$ cat src/rtl/irq_pkg.sv
// Shared types for the interrupt controller: FSM states and the fixed-priority encoder.
package irq_pkg;

    localparam int unsigned MAX_CH  = 32;
    localparam int unsigned MAX_IDW = 5;

    typedef enum logic [1:0] {
        IDLE    = 2'd0,
        REQ     = 2'd1,
        SERVICE = 2'd2
    } state_t;

    typedef struct packed {
        logic               valid;
        logic [MAX_IDW-1:0] idx;
    } prio_t;

    // Lowest set index wins; channel 0 has the highest priority.
    function automatic prio_t prio_enc(input logic [MAX_CH-1:0] vec);
        prio_t r;
        r = '0;
        for (int i = int'(MAX_CH) - 1; i >= 0; i--) begin
            if (vec[i]) begin
                r.valid = 1'b1;
                r.idx   = MAX_IDW'(i);
            end
        end
        return r;
    endfunction

endpackage

$ cat src/rtl/irq_sync.sv
// Two-flop synchroniser per channel plus a rising-edge detector on the synchronised value.
module irq_sync #(
    parameter int unsigned NCH = 8
) (
    input  logic           clk,
    input  logic           reset,
    input  logic [NCH-1:0] irq_in,
    output logic [NCH-1:0] s,
    output logic [NCH-1:0] rise
);

    logic [NCH-1:0] meta_q;
    logic [NCH-1:0] s_q;
    logic [NCH-1:0] prev_q;

    always_ff @(posedge clk) begin
        if (reset) begin
            meta_q <= '0;
            s_q    <= '0;
            prev_q <= '0;
        end else begin
            meta_q <= irq_in;
            s_q    <= meta_q;
            prev_q <= s_q;
        end
    end

    assign s    = s_q;
    assign rise = s_q & ~prev_q;

endmodule

$ cat src/rtl/irq_ctrl.sv
// NCH-channel interrupt controller driving the single IRQ input of the control unit,
// with per-channel edge/level mode, mask, fixed priority and an ack/eret service handshake.
module irq_ctrl
    import irq_pkg::*;
#(
    parameter int unsigned     NCH        = 8,
    parameter logic [NCH-1:0]  EDGE_MASK  = {NCH{1'b1}},
    parameter logic [NCH-1:0]  MASK_RESET = {NCH{1'b0}},
    parameter int unsigned     IDW        = (NCH > 1) ? $clog2(NCH) : 1
) (
    input  logic           clk,
    input  logic           reset,
    input  logic [NCH-1:0] irq_in,
    input  logic           pc31,
    input  logic           mask_wr,
    input  logic [NCH-1:0] mask_wdata,
    input  logic           irq_ack,
    input  logic           eret,
    input  logic           ovf_clr,
    output logic           irq_req,
    output logic [IDW-1:0] irq_id,
    output logic           in_service,
    output logic [NCH-1:0] mask,
    output logic [NCH-1:0] pending,
    output logic [NCH-1:0] ovf
);

    logic [NCH-1:0] s;
    logic [NCH-1:0] rise;
    logic [NCH-1:0] rise_e;
    logic [NCH-1:0] pend_q;
    logic [NCH-1:0] elig;
    logic [NCH-1:0] clr;
    logic [NCH-1:0] ovf_set;
    prio_t          win;
    state_t         state_q;
    state_t         state_d;
    logic [IDW-1:0] id_d;

    irq_sync #(.NCH(NCH)) u_sync (
        .clk    (clk),
        .reset  (reset),
        .irq_in (irq_in),
        .s      (s),
        .rise   (rise)
    );

    // Edge channels use the stored bit; level channels follow the synchronised source.
    assign rise_e  = rise & EDGE_MASK;
    assign pending = (pend_q & EDGE_MASK) | (s & ~EDGE_MASK);
    assign elig    = pending & mask;
    assign win     = prio_enc(MAX_CH'(elig));
    assign clr     = ((state_q == REQ) && irq_ack) ? (NCH'(1) << irq_id) : '0;
    assign ovf_set = rise_e & pend_q & ~clr;

    always_comb begin
        state_d = state_q;
        id_d    = irq_id;
        case (state_q)
            IDLE: begin
                if (win.valid && !pc31) begin
                    state_d = REQ;
                    id_d    = IDW'(win.idx);
                end
            end
            REQ: begin
                if (irq_ack) begin
                    state_d = SERVICE;
                end else if (!elig[irq_id]) begin
                    state_d = IDLE;
                end
            end
            SERVICE: begin
                if (eret) begin
                    state_d = IDLE;
                end
            end
            default: state_d = IDLE;
        endcase
    end

    always_ff @(posedge clk) begin
        if (reset) begin
            state_q    <= IDLE;
            irq_id     <= '0;
            irq_req    <= 1'b0;
            in_service <= 1'b0;
            mask       <= MASK_RESET;
            pend_q     <= '0;
            ovf        <= '0;
        end else begin
            state_q    <= state_d;
            irq_id     <= id_d;
            irq_req    <= (state_d == REQ);
            in_service <= (state_d == SERVICE);
            if (mask_wr) begin
                mask <= mask_wdata;
            end
            // A new edge in the ack cycle keeps the bit set.
            pend_q <= (pend_q & ~clr) | rise_e;
            ovf    <= ovf_clr ? ovf_set : (ovf | ovf_set);
        end
    end

endmodule
$ cat config.mk
export PLATFORM = ihp-sg13g2
export DESIGN_NAME = irq_ctrl
export DESIGN_NICKNAME = d
export VERILOG_FILES = /design/src/rtl/irq_pkg.sv /design/src/rtl/irq_sync.sv /design/src/rtl/irq_ctrl.sv
export SDC_FILE = /design/constraint.sdc
export NUM_CORES = 1
export LEC_CHECK = 0
export ABC_AREA = 0
export BUFFER_PORTS_ARGS = -buffer_cell sg13g2_buf_2
export CORE_UTILIZATION = 50
export DETAILED_ROUTE_END_ITERATION = 12
export GPL_TIMING_DRIVEN = 0
export PLACE_DENSITY = 0.75
export SYNTH_ARGS = -nofsm -noshare
export SYNTH_HDL_FRONTEND = slang
export SYNTH_HIERARCHICAL = 1
export SYNTH_SLANG_ARGS = --single-unit
$ cat constraint.sdc
create_clock -name clk -period 1.35 [get_ports clk]
set_clock_uncertainty 0.2 [all_clocks]
set_input_delay 0.2025 -clock clk [delete_from_list [all_inputs] [get_ports clk]]
set_output_delay 0.2025 -clock clk [all_outputs]
set_load 0.1 [all_outputs]
# Yosys cells after proc, flatten, opt, wreduce, memory -nomap -nowiden
# Cells that the tools add are included.
# word_totals
regBits	55
input_bits	23
output_inout_bits	29
elab_cells	47
# op_classes
n_lt_le_gt_ge	1
n_eq_ne	4
shifts	1
n_mux	17
bitwise	9
reduce_logical	5
# op_table
op	count
$mux W6	8
$and A8 B8 Y8	5
$mux W8	2
$not A8 Y8	2
$or A8 B8 Y8	2
$mux W2	4
$shl A1 B3 Y8 const A	1
$pmux W2 S3	1
$eq A2 B1 Y1 const B	2
$eq A2 B2 Y1 const B	2
$lt A3 B4 Y1 const B	1
$bmux W1 S3	1
$logic_and A1 B1 Y1	2
$logic_not A2 Y1	1
$reduce_and A2 Y1	1
$logic_not A1 Y1	1
$mux W1	1

# Logic depth before layout (Yosys ltp)
# Gate-level depths: netlist (run 1).
# logic_depth
depth_word	13
depth_mapped	5
depth_no_buf	4

# Hierarchy
# Netlist (run 1), hierarchy kept.
# modules_own_cells
mod	n_inst	cells_each	area_per_inst_um2	seq_area_each_um2
irq_ctrl	1	157	2737.7	1420.7
irq_sync	1	60	1681.9	1175.7

# Worst setup path before layout (run 1)
# Ideal clock, no wire load.
# synth_timing
path_kind	reg-to-reg
from	reg, netlist name irq_req
to	reg pend_q[0] (netlist: pending[0])
arrival_ps	1035
required_time_ps	1026
setup_slack_ps	-9
path_stages_with_launch	6
n_path_buf	1
period_less_slack_ps	1359
cell_sequence	dfrbpq_1 -> nand3b_1 -> buf_4 -> or4_1 -> a21oi_1 -> nor2_1
# synth_lines
element	line	text
to (signal assigned)	irq_ctrl.sv:100	pend_q <= (pend_q & ~clr) | rise_e;
to (decl)	irq_ctrl.sv:31	logic [NCH-1:0] pend_q;

==> results.md, run 1 <==
* Ranking of synthesized cells by area: dfrbpq_1 (59%), a21oi_1 (6.0%), nor2b_2 (5.7%)
* Max-slew violations at 0
* Max-fanout violation count at 0
* Die area at 16,600 um^2
* Post-Syn Area per Cell at 20.4 um^2
* Register-to-register setup slack at 0.11 ns
* DRT antenna net count at 0
* Setup ws final at 0.107 ns
* Gpl congestion at 0.467
* Maximum vdd drop at 3.76 mV
* H-tree depth at 3
* Largest net degree at the start of global routing at 9
* Area occupied by multi-input gates at 1530 um^2
* Syn Inst Count at 217
* DRT Pass-1 Iters at 4
* Synth-to-Final Area Change at 30.3%
* Post-Route WL at 7650 um
* Share of the synthesized area in the top cell type at 58.7%
* Initial Utilization at 52.1%
* Ant diodes at 0
* Average wire per standard cell at 21.3 um
* Vias/cell at 5.01
* Final net count at 377
* # rows at 24
* Worst path required time at 1.26 ns
* Final period util at 92.1%
* Root buf cell: buf_4
* Final hold vios at 0
* Die height at 129 um
* Routed vias at 1,798
* Routing usage on Metal3 at 9.50%
* Slew HR at 90.6%
* First-pass GRT wire length at 11,900 um
* Setup TNS Final at 0 ns
* Min-Delay Path Class: primary input to flop
* I/O Buffers at 51
* Die Wd at 129 um
* Ys Warns at 4
* Worst-path fanout max at 8
* CP Class: flop to flop
* Yosys cell types at 26
* Drt drc at 0
* Grt total ovfl at 0
* Ratio of cells with drive above 1 in the final layout at 24.8%
* Clk sinks at 53
* Seq cells post-synth at 53
* Achievable clock frequency at 805 MHz
* Sequential share of the synthesized area at 58.7%
* Status: completed
* Critical Path AT at 1.15 ns
* Total GRT Usage at 6.71%
* Crit. End Element: flop
* Most frequent cells in the layout: tiehi (53), dfrbpq_1 (52), buf_2 (51)
* I/O pins at 52
* Unrepaired setup endpoints after global routing: false
* Register area at 2600 um^2
* Worst slew pin tran at 0.237 ns
* Tmin final at 1.24 ns
* FILL cells at 413
* Worst skew pair latency at 0.23 ns
* Metal2 usage at 18.4%
* Max Cap Viol at 0
* CTS Buffer Depth at 2
* CTS clock-pin slew for the worst setup and hold paths at 0.05 ns
* Commonest non-fill, non-tap cell in the layout: tiehi
* TritonCTS clock tree: built
* Detailed placement HPWL at 5970 um
* GRT Metal4 Usage at 0%
* Vias in the first global route at 1,909
* Setup WS pre-CTS at 0.000507 ns
* Leak at 207 nW
* Setup-failing EPs final at 0
* Core area at 8490 um^2
* Crit start category: flop
* Cell Area, Synth at 4420 um^2
* Initial antenna violation count at 0
* Initial DRC Count at 80
* Leading area contributor after synthesis: dfrbpq_1
* CTS buffer count at 9
* Gr busiest metal: Metal2
* Pwr Density at 550 nW/um^2
* # Taps at 0
-- cell type report --
class | instances | share of cell area (%)
Sequential cell | 53 | 45.1
Multi-Input combinational cell | 151 | 26.6
Timing Repair Buffer | 75 | 13.7
Tie cell | 53 | 6.68
Buffer | 10 | 4.73
Clock buffer | 13 | 2.77
Clock inverter | 3 | 0.284
Inverter | 1 | 0.0945
-- metrics by stage --
step                      hold slack (ns)  power (mW)  area [um^2]  std cells  util [%]
final                              0.0136        3.17         5760        359      67.8
after global routing              0.00746        3.27         5760        359      67.8
after CTS                         0.00429        3.19         5760        359      67.8
after detailed placement           0.0574        2.54         5310        326      62.5
after global placement             0.0479        2.53         5250        319      61.9
after floorplan                    0.0447        2.46         4790        268         -
-- critical path, cell delays in order (launching register included) --
cell      delay, ns
dfrbpq_1       0.23
nand3b_1       0.10
buf_4          0.09
buf_1          0.15
or3_1          0.14
nand3_1        0.13
a21oi_1        0.08
-- registers in the layout, indices dropped and copies added, names as in the netlist --
name           cells
ovf                8
u_sync/s           8
u_sync/prev_q      8
irq_id             3
mask               8
in_service         1
pending            8
irq_req            1
u_sync/meta_q      8
-- cell families after synthesis --
logic type	Yosys count	share of synthesized area, %
and+or+nand+nor	110	24.4
muxes	2	1.72
AOI/OAI and AO/OA	39	8.49
other	2	0.328
DFF	53	58.7
buffers and inverters	11	6.28
-- power by group --
group	switching [mW]	internal, mW	total, mW
Clock	0.335	0.286	0.621
Combinational	0.194	0.142	0.336
Sequential	0.0286	2.18	2.21
Total	0.558	2.61	3.17
-- routing by layer --
metal / routed length [um] / vias to the layer above
Metal1: - / 1004
Metal2: 4320 / 742
Metal3: 3000 / 52
Metal4: 339 / 0
Metal5: 0 / -
-- Yosys cell counts, drive strengths merged --
library cell,count
or4,2
dfrbpq,53
nand4,2
a21o,2
a21oi,29
nor3,3
nand2,11
inv,1
nor2b,33
nand3b,1
o21ai,2
tiehi,2
a221oi,1
buf,10
and3,1
or3,8
nor2,12
mux4,2
nand2b,21
nand3,8
a22oi,5
and2,8
-- repair_timing --
action | CTS | global route
gates resized for setup | 0 | 0
hold buffers | 17 | 0
hold endpoints to repair | 17 | 0
setup buffers | 0 | 0
-- worst paths after layout --
path                            cells after the start           to        startpoint
worst max register to register                      6       ovf[5]        in_service
worst max-delay path                                6       ovf[5]        in_service
worst min-delay path                                4      irq_req           irq_ack
worst min register to register                      1  u_sync/s[6]  u_sync/meta_q[6]
Power figures use the tool's default switching activity.
==> run 2, diff against run 1 <==
- REMOVE_ABC_BUFFERS: unset -> 1
==> run 2 against run 1 <==
Power shrank 2.6%. Sequential share of layout area grew 2.0 points. Cell area shrank 4.4%. First-iteration DRC count grew 10%. Worst setup slack lost 0.036 ns. Wire length shrank 4.1%. Global-route usage shrank 0.069 points. Sequential cell count is the same. Combinational power shrank 8.9%. Sequential power is essentially flat. Core utilization shrank 3.0 points. Clock power shrank 8.2%.
==> results.md, run 2 (same netlist as run 1, synthesis figures left out) <==
* CTS clock-pin slew for the worst setup and hold paths at 0.05 ns (about the same)
* Detailed placement HPWL at 5680 um (-4.9%)
* Synth-to-Final Area Change at 24.6%
* Drt drc at 0 (unchanged)
* Maximum vdd drop at 5.24 mV (+39%)
* # Taps at 0 (unchanged)
* Initial Utilization at 52.1% (unchanged)
* I/O pins at 52 (unchanged)
* Ant diodes at 0 (unchanged)
* Max-slew violations at 0 (unchanged)
* Reg2reg start: irq_req
* Core area at 8490 um^2 (unchanged)
* Setup-failing EPs final at 0 (unchanged)
* Ratio of cells with drive above 1 in the final layout at 22.7% (-2.1 points)
* Setup WS pre-CTS at 0.0259 ns (+0.0254 ns)
* Critical Path AT at 0.88 ns (-0.27 ns)
* Largest net degree at the start of global routing at 9 (unchanged)
* Total GRT Usage at 6.64% (-0.069 points)
* Post-CTS setup buffer count at 0 (unchanged)
* Worst hold start: irq_ack
* Max-fanout violation count at 0 (unchanged)
* Setup ws final at 0.0709 ns (-0.0363 ns)
* Min-Delay Path Class: primary input to flop
* CP Class: flop to output pin
* Placed cells at 323 (-0.92%)
* Worst path required time at 0.95 ns (-0.31 ns)
* Die height at 129 um (unchanged)
* First-pass GRT wire length at 12,100 um (+0.97%)
* I/O Buffers at 51 (unchanged)
* Achievable clock frequency at 782 MHz (-2.8%)
* CTS Buffer Depth at 2 (unchanged)
* Worst slew pin tran at 0.231 ns (-0.00587 ns)
* Status: completed
* Vias/cell at 4.99 (-0.34%)
* CP Cell Sequence: buf_1, buf_2
* Leak at 216 nW (+4.3%)
* Max Cap Viol at 0 (unchanged)
* CTS resizes at 0 (unchanged)
* Crit. End Element: output pin
* Root buf cell: buf_4
* Tmin final at 1.28 ns (+0.0363 ns)
* Placed Area at 5080 um^2 (-4.2%)
* Post-Layout Cell Count at 352 (-1.9%)
* DRT antenna net count at 0 (unchanged)
* Most frequent cells in the layout: dfrbpq_1 (53), tiehi (53), buf_2 (51)
* Final net count at 374 (-0.80%)
* Post-route cell area at 5510 um^2 (-4.4%)
* TritonCTS clock tree: built
* Hold buffers post-CTS at 17 (unchanged)
* Worst-path fanout max at 8 (unchanged)
* Initial DRC Count at 88 (+10%)
* Critical Path Source: irq_id[1]
* CTS buffer count at 9 (unchanged)
* Crit start category: flop
* Final period util at 94.7% (+2.7 points)
* Post-Route WL at 7340 um (-4.1%)
* Final hold vios at 0 (unchanged)
* Grt total ovfl at 0 (unchanged)
* Die Wd at 129 um (unchanged)
* Pwr Density at 560 nW/um^2 (+1.9%)
* # rows at 24 (unchanged)
* Routed vias at 1,757 (-2.3%)
* DRT Pass-1 Iters at 4 (unchanged)
* CP peak stage delay at 0.27 ns (+0.04 ns)
* Unrepaired setup endpoints after global routing: false
* Clk sinks at 53 (unchanged)
* H-tree depth at 3 (unchanged)
* Worst skew pair latency at 0.23 ns (about the same)
* Master of the slowest instance on the critical path: buf_2
* Average wire per standard cell at 20.9 um (-2.2%)
* Die area at 16,600 um^2 (unchanged)
* Slew HR at 90.8% (+0.23 points)
* Initial antenna violation count at 0 (unchanged)
* Gpl congestion at 0.507 (+8.6%)
* Vias in the first global route at 1,916 (+0.37%)
[run 2: layout make-up]
| class | instances | area [um^2] |
|---|---|---|
| fillers | 429 | 2980 |
| flip-flops and latches | 53 | 2600 |
| multi-input cells | 151 | 1530 |
| repair buffers | 82 | 842 |
| tie cells | 53 | 385 |
| clock buffers | 9 | 131 |
| clock inverters | 3 | 16.3 |
| inverters | 1 | 5.44 |
[run 2: path summary, 6_finish.rpt]
kind | to | slack, ns | cells past startpoint
worst min-delay path | irq_req | 0.02 | 4
worst max-delay path | irq_id[1] | 0.07 | 2
worst min register to register | u_sync/s[7] | 0.06 | 1
worst max register to register | ovf[3] | 0.10 | 5
[run 2: per-stage QoR]
step / TNS (ns) / utilization (%) / hold WS [ns] / power, mW
floorplan: -1.61 / - / 0.0432 / 2.42
global placement: 0 / 58.7 / 0.0476 / 2.50
finish: 0 / 64.9 / 0.0174 / 3.08
detailed placement: 0 / 59.9 / 0.0511 / 2.51
global route: 0 / 64.9 / 0.0142 / 3.19
CTS: 0 / 64.9 / 0.0145 / 3.11
[run 2: metal layers]
metal | track usage, % | wire length [um] | vias up
Metal1 | - | - | 993
Metal2 | 17.7 | 4030 | 728
Metal5 | 0 | 0 | -
Metal4 | 0 | 175 | 0
Metal3 | 9.81 | 3140 | 36
[run 2: worst max-delay path, delay by kind of cell (launching register included)]
family                 cells  cell delay (ns)
buffers and inverters      2             0.45
flip-flops                 1             0.20
[run 2: where the power goes]
part	switching [mW]	internal, mW
Combinational	0.188	0.118
Sequential	0.0272	2.18
Clock	0.318	0.252
==> run 3, diff against run 2 <==
- CORE_ASPECT_RATIO: unset -> 2
==> run 3 against run 2 <==
Sequential cell count is the same. Power is 0.64% higher. Worst setup slack improved by 0.0053 ns. Non-clock buffer count is the same.
==> results.md, run 3 (same netlist as run 1, synthesis figures left out) <==
* I/O Buffers at 51 (unchanged)
* Crit start category: flop
* Post-Route WL at 7510 um (+2.3%)
* Min-Delay Path Class: primary input to flop
* Initial antenna violation count at 0 (unchanged)
* Maximum vdd drop at 5.04 mV (-3.9%)
* Register-to-register setup slack at 0.10 ns (about the same)
* Worst R2R Path Depth at 5 (unchanged)
* Largest net degree at the start of global routing at 9 (unchanged)
* Setup WS pre-CTS at 0.103 ns (+0.0775 ns)
* Worst path required time at 0.95 ns (about the same)
* DRT antenna net count at 0 (unchanged)
* Metal2 WL at 4540 um (+13%)
* Core area at 8450 um^2 (-0.47%)
* Final period util at 94.4% (-0.39 points)
* Ant diodes at 0 (unchanged)
* Gpl congestion at 0.517 (+1.9%)
* DRT Pass-1 Iters at 4 (unchanged)
* Average wire per standard cell at 21.3 um (+2.3%)
* Final hold slack at 0.0171 ns (-0.000223 ns)
* Unrepaired setup endpoints after global routing: false
* # Taps at 0 (unchanged)
* FILL cells at 435 (+1.4%)
* Die height at 168 um (+30%)
* Total GRT Usage at 6.49% (-0.15 points)
* CTS Buffer Depth at 2 (unchanged)
* CTS buffer count at 9 (unchanged)
* Initial DRC Count at 71 (-19%)
* Crit. End Element: output pin
* Clk sinks at 53 (unchanged)
* # rows at 34 (+42%)
* Slew HR at 91.1% (+0.31 points)
* Worst-path fanout max at 8 (unchanged)
* Die area at 17,000 um^2 (+2.4%)
* Max-slew violations at 0 (unchanged)
* Worst reg2reg endpoint: pending[0]
* Die Wd at 101 um (-21%)
* CTS clock-pin slew for the worst setup and hold paths at 0.05 ns (about the same)
* Vias/cell at 5.07 (+1.6%)
* Tmin final at 1.27 ns (-0.00532 ns)
* Setup ws final at 0.0762 ns (+0.00532 ns)
* Hold Path Depth at 4 (unchanged)
* Most frequent cells in the layout: dfrbpq_1 (53), tiehi (53), buf_2 (49)
* Initial Utilization at 52.3% (+0.25 points)
* Root buf cell: buf_4
* Pwr Density at 562 nW/um^2 (+0.27%)
* First-pass GRT wire length at 11,800 um (-2.5%)
* Reg2reg start: irq_req
* Max Cap Viol at 0 (unchanged)
* Worst slew pin tran at 0.223 ns (-0.00783 ns)
* Metal3 wire length at 2830 um (-9.8%)
* CP Cell Sequence: buf_1, buf_4
* Critical path depth in cells at 2 (unchanged)
* Worst hold start: irq_ack
* Drt drc at 0 (unchanged)
* Critical Path AT at 0.87 ns (about the same)
* Ratio of cells with drive above 1 in the final layout at 22.7% (unchanged)
* TritonCTS clock tree: built
* Grt total ovfl at 0 (unchanged)
* Leak at 211 nW (-2.0%)
* Max-fanout violation count at 0 (unchanged)
* CP delay by family, top: buffers and inverters
* Detailed placement HPWL at 5770 um (+1.6%)
* Worst Hold End: irq_req
* CP Class: flop to output pin
* Post-CTS setup buffer count at 0 (unchanged)
* CP Buf/Inv Count at 2 (unchanged)
* Final net count at 374 (unchanged)
* Status: completed
* H-tree depth at 3 (unchanged)
* Vias in the first global route at 1,808 (-5.6%)
* Routed vias at 1,785 (+1.6%)
* Final hold vios at 0 (unchanged)
* I/O pins at 52 (unchanged)
* Synth-to-Final Area Change at 25.0%
* Setup-failing EPs final at 0 (unchanged)
* Routed wl Metal4 at 139 um (-21%)
* Worst skew pair latency at 0.24 ns (about the same)
* Achievable clock frequency at 785 MHz (+0.42%)
* Master of the slowest instance on the critical path: buf_4
* CP peak stage delay at 0.24 ns (-0.03 ns)
-- run 3: worst max-delay path by stage --
stage	from	end	slack [ns]
finish	irq_id[0]	irq_id[0]	0.08
detailed placement	reset	mask[4]	0.10
CTS	irq_id[0]	irq_id[0]	0.03
global route	irq_req	pending[0]	0.004
floorplan	irq_req	ovf[0]	-0.12
global placement	reset	irq_id[0]	-0.001
-- run 3: report_power, final --
group,switching [mW],total (mW),internal [mW]
Sequential,0.0275,2.21,2.18
Clock,0.335,0.588,0.253
Combinational,0.189,0.308,0.120
-- run 3: final cells by class --
type	instances	area (um^2)	area share, %
clock buffers	9	131	2.36
repair buffers	82	862	15.6
flip-flops and latches	53	2600	47.0
tie cells	53	385	6.96
multi-input cells	151	1530	27.7
inverters	1	5.44	0.0985
clock inverters	3	16.3	0.295
-- run 3: worst min-delay path, delay by kind of cell --
| kind | cells | cell delay [ns] |
|---|---|---|
| AO/OA/AOI/OAI | 1 | 0.06 |
| AND/OR/NAND/NOR | 2 | 0.09 |
| buffers and inverters | 1 | 0.06 |
-- run 3: timing repair --
action	in CTS	in global routing
endpoints found under the setup margin	0	2
hold buffers	17	0
resized for setup	0	3
hold endpoints to repair	17	0
-- run 3: stage by stage --
stage	cells	total power, mW	util (%)	setup TNS, ns	area, um^2
2_1_floorplan	258	2.42	-	-1.61	4520
3_5_place_dp	323	2.51	60.1	0	5080
6_report	352	3.10	65.4	0	5530
5_1_grt	352	3.19	65.4	0	5530
3_3_place_gp	309	2.50	58.9	-0.00114	4980
4_1_cts	352	3.11	65.2	0	5510
-- run 3: routing by layer --
metal	share of wire (%)	vias up	GRT usage, %
Metal1	-	999	-
Metal5	0	-	0
Metal2	60	758	18.9
Metal3	38	28	8.44
Metal4	1.9	0	0.143
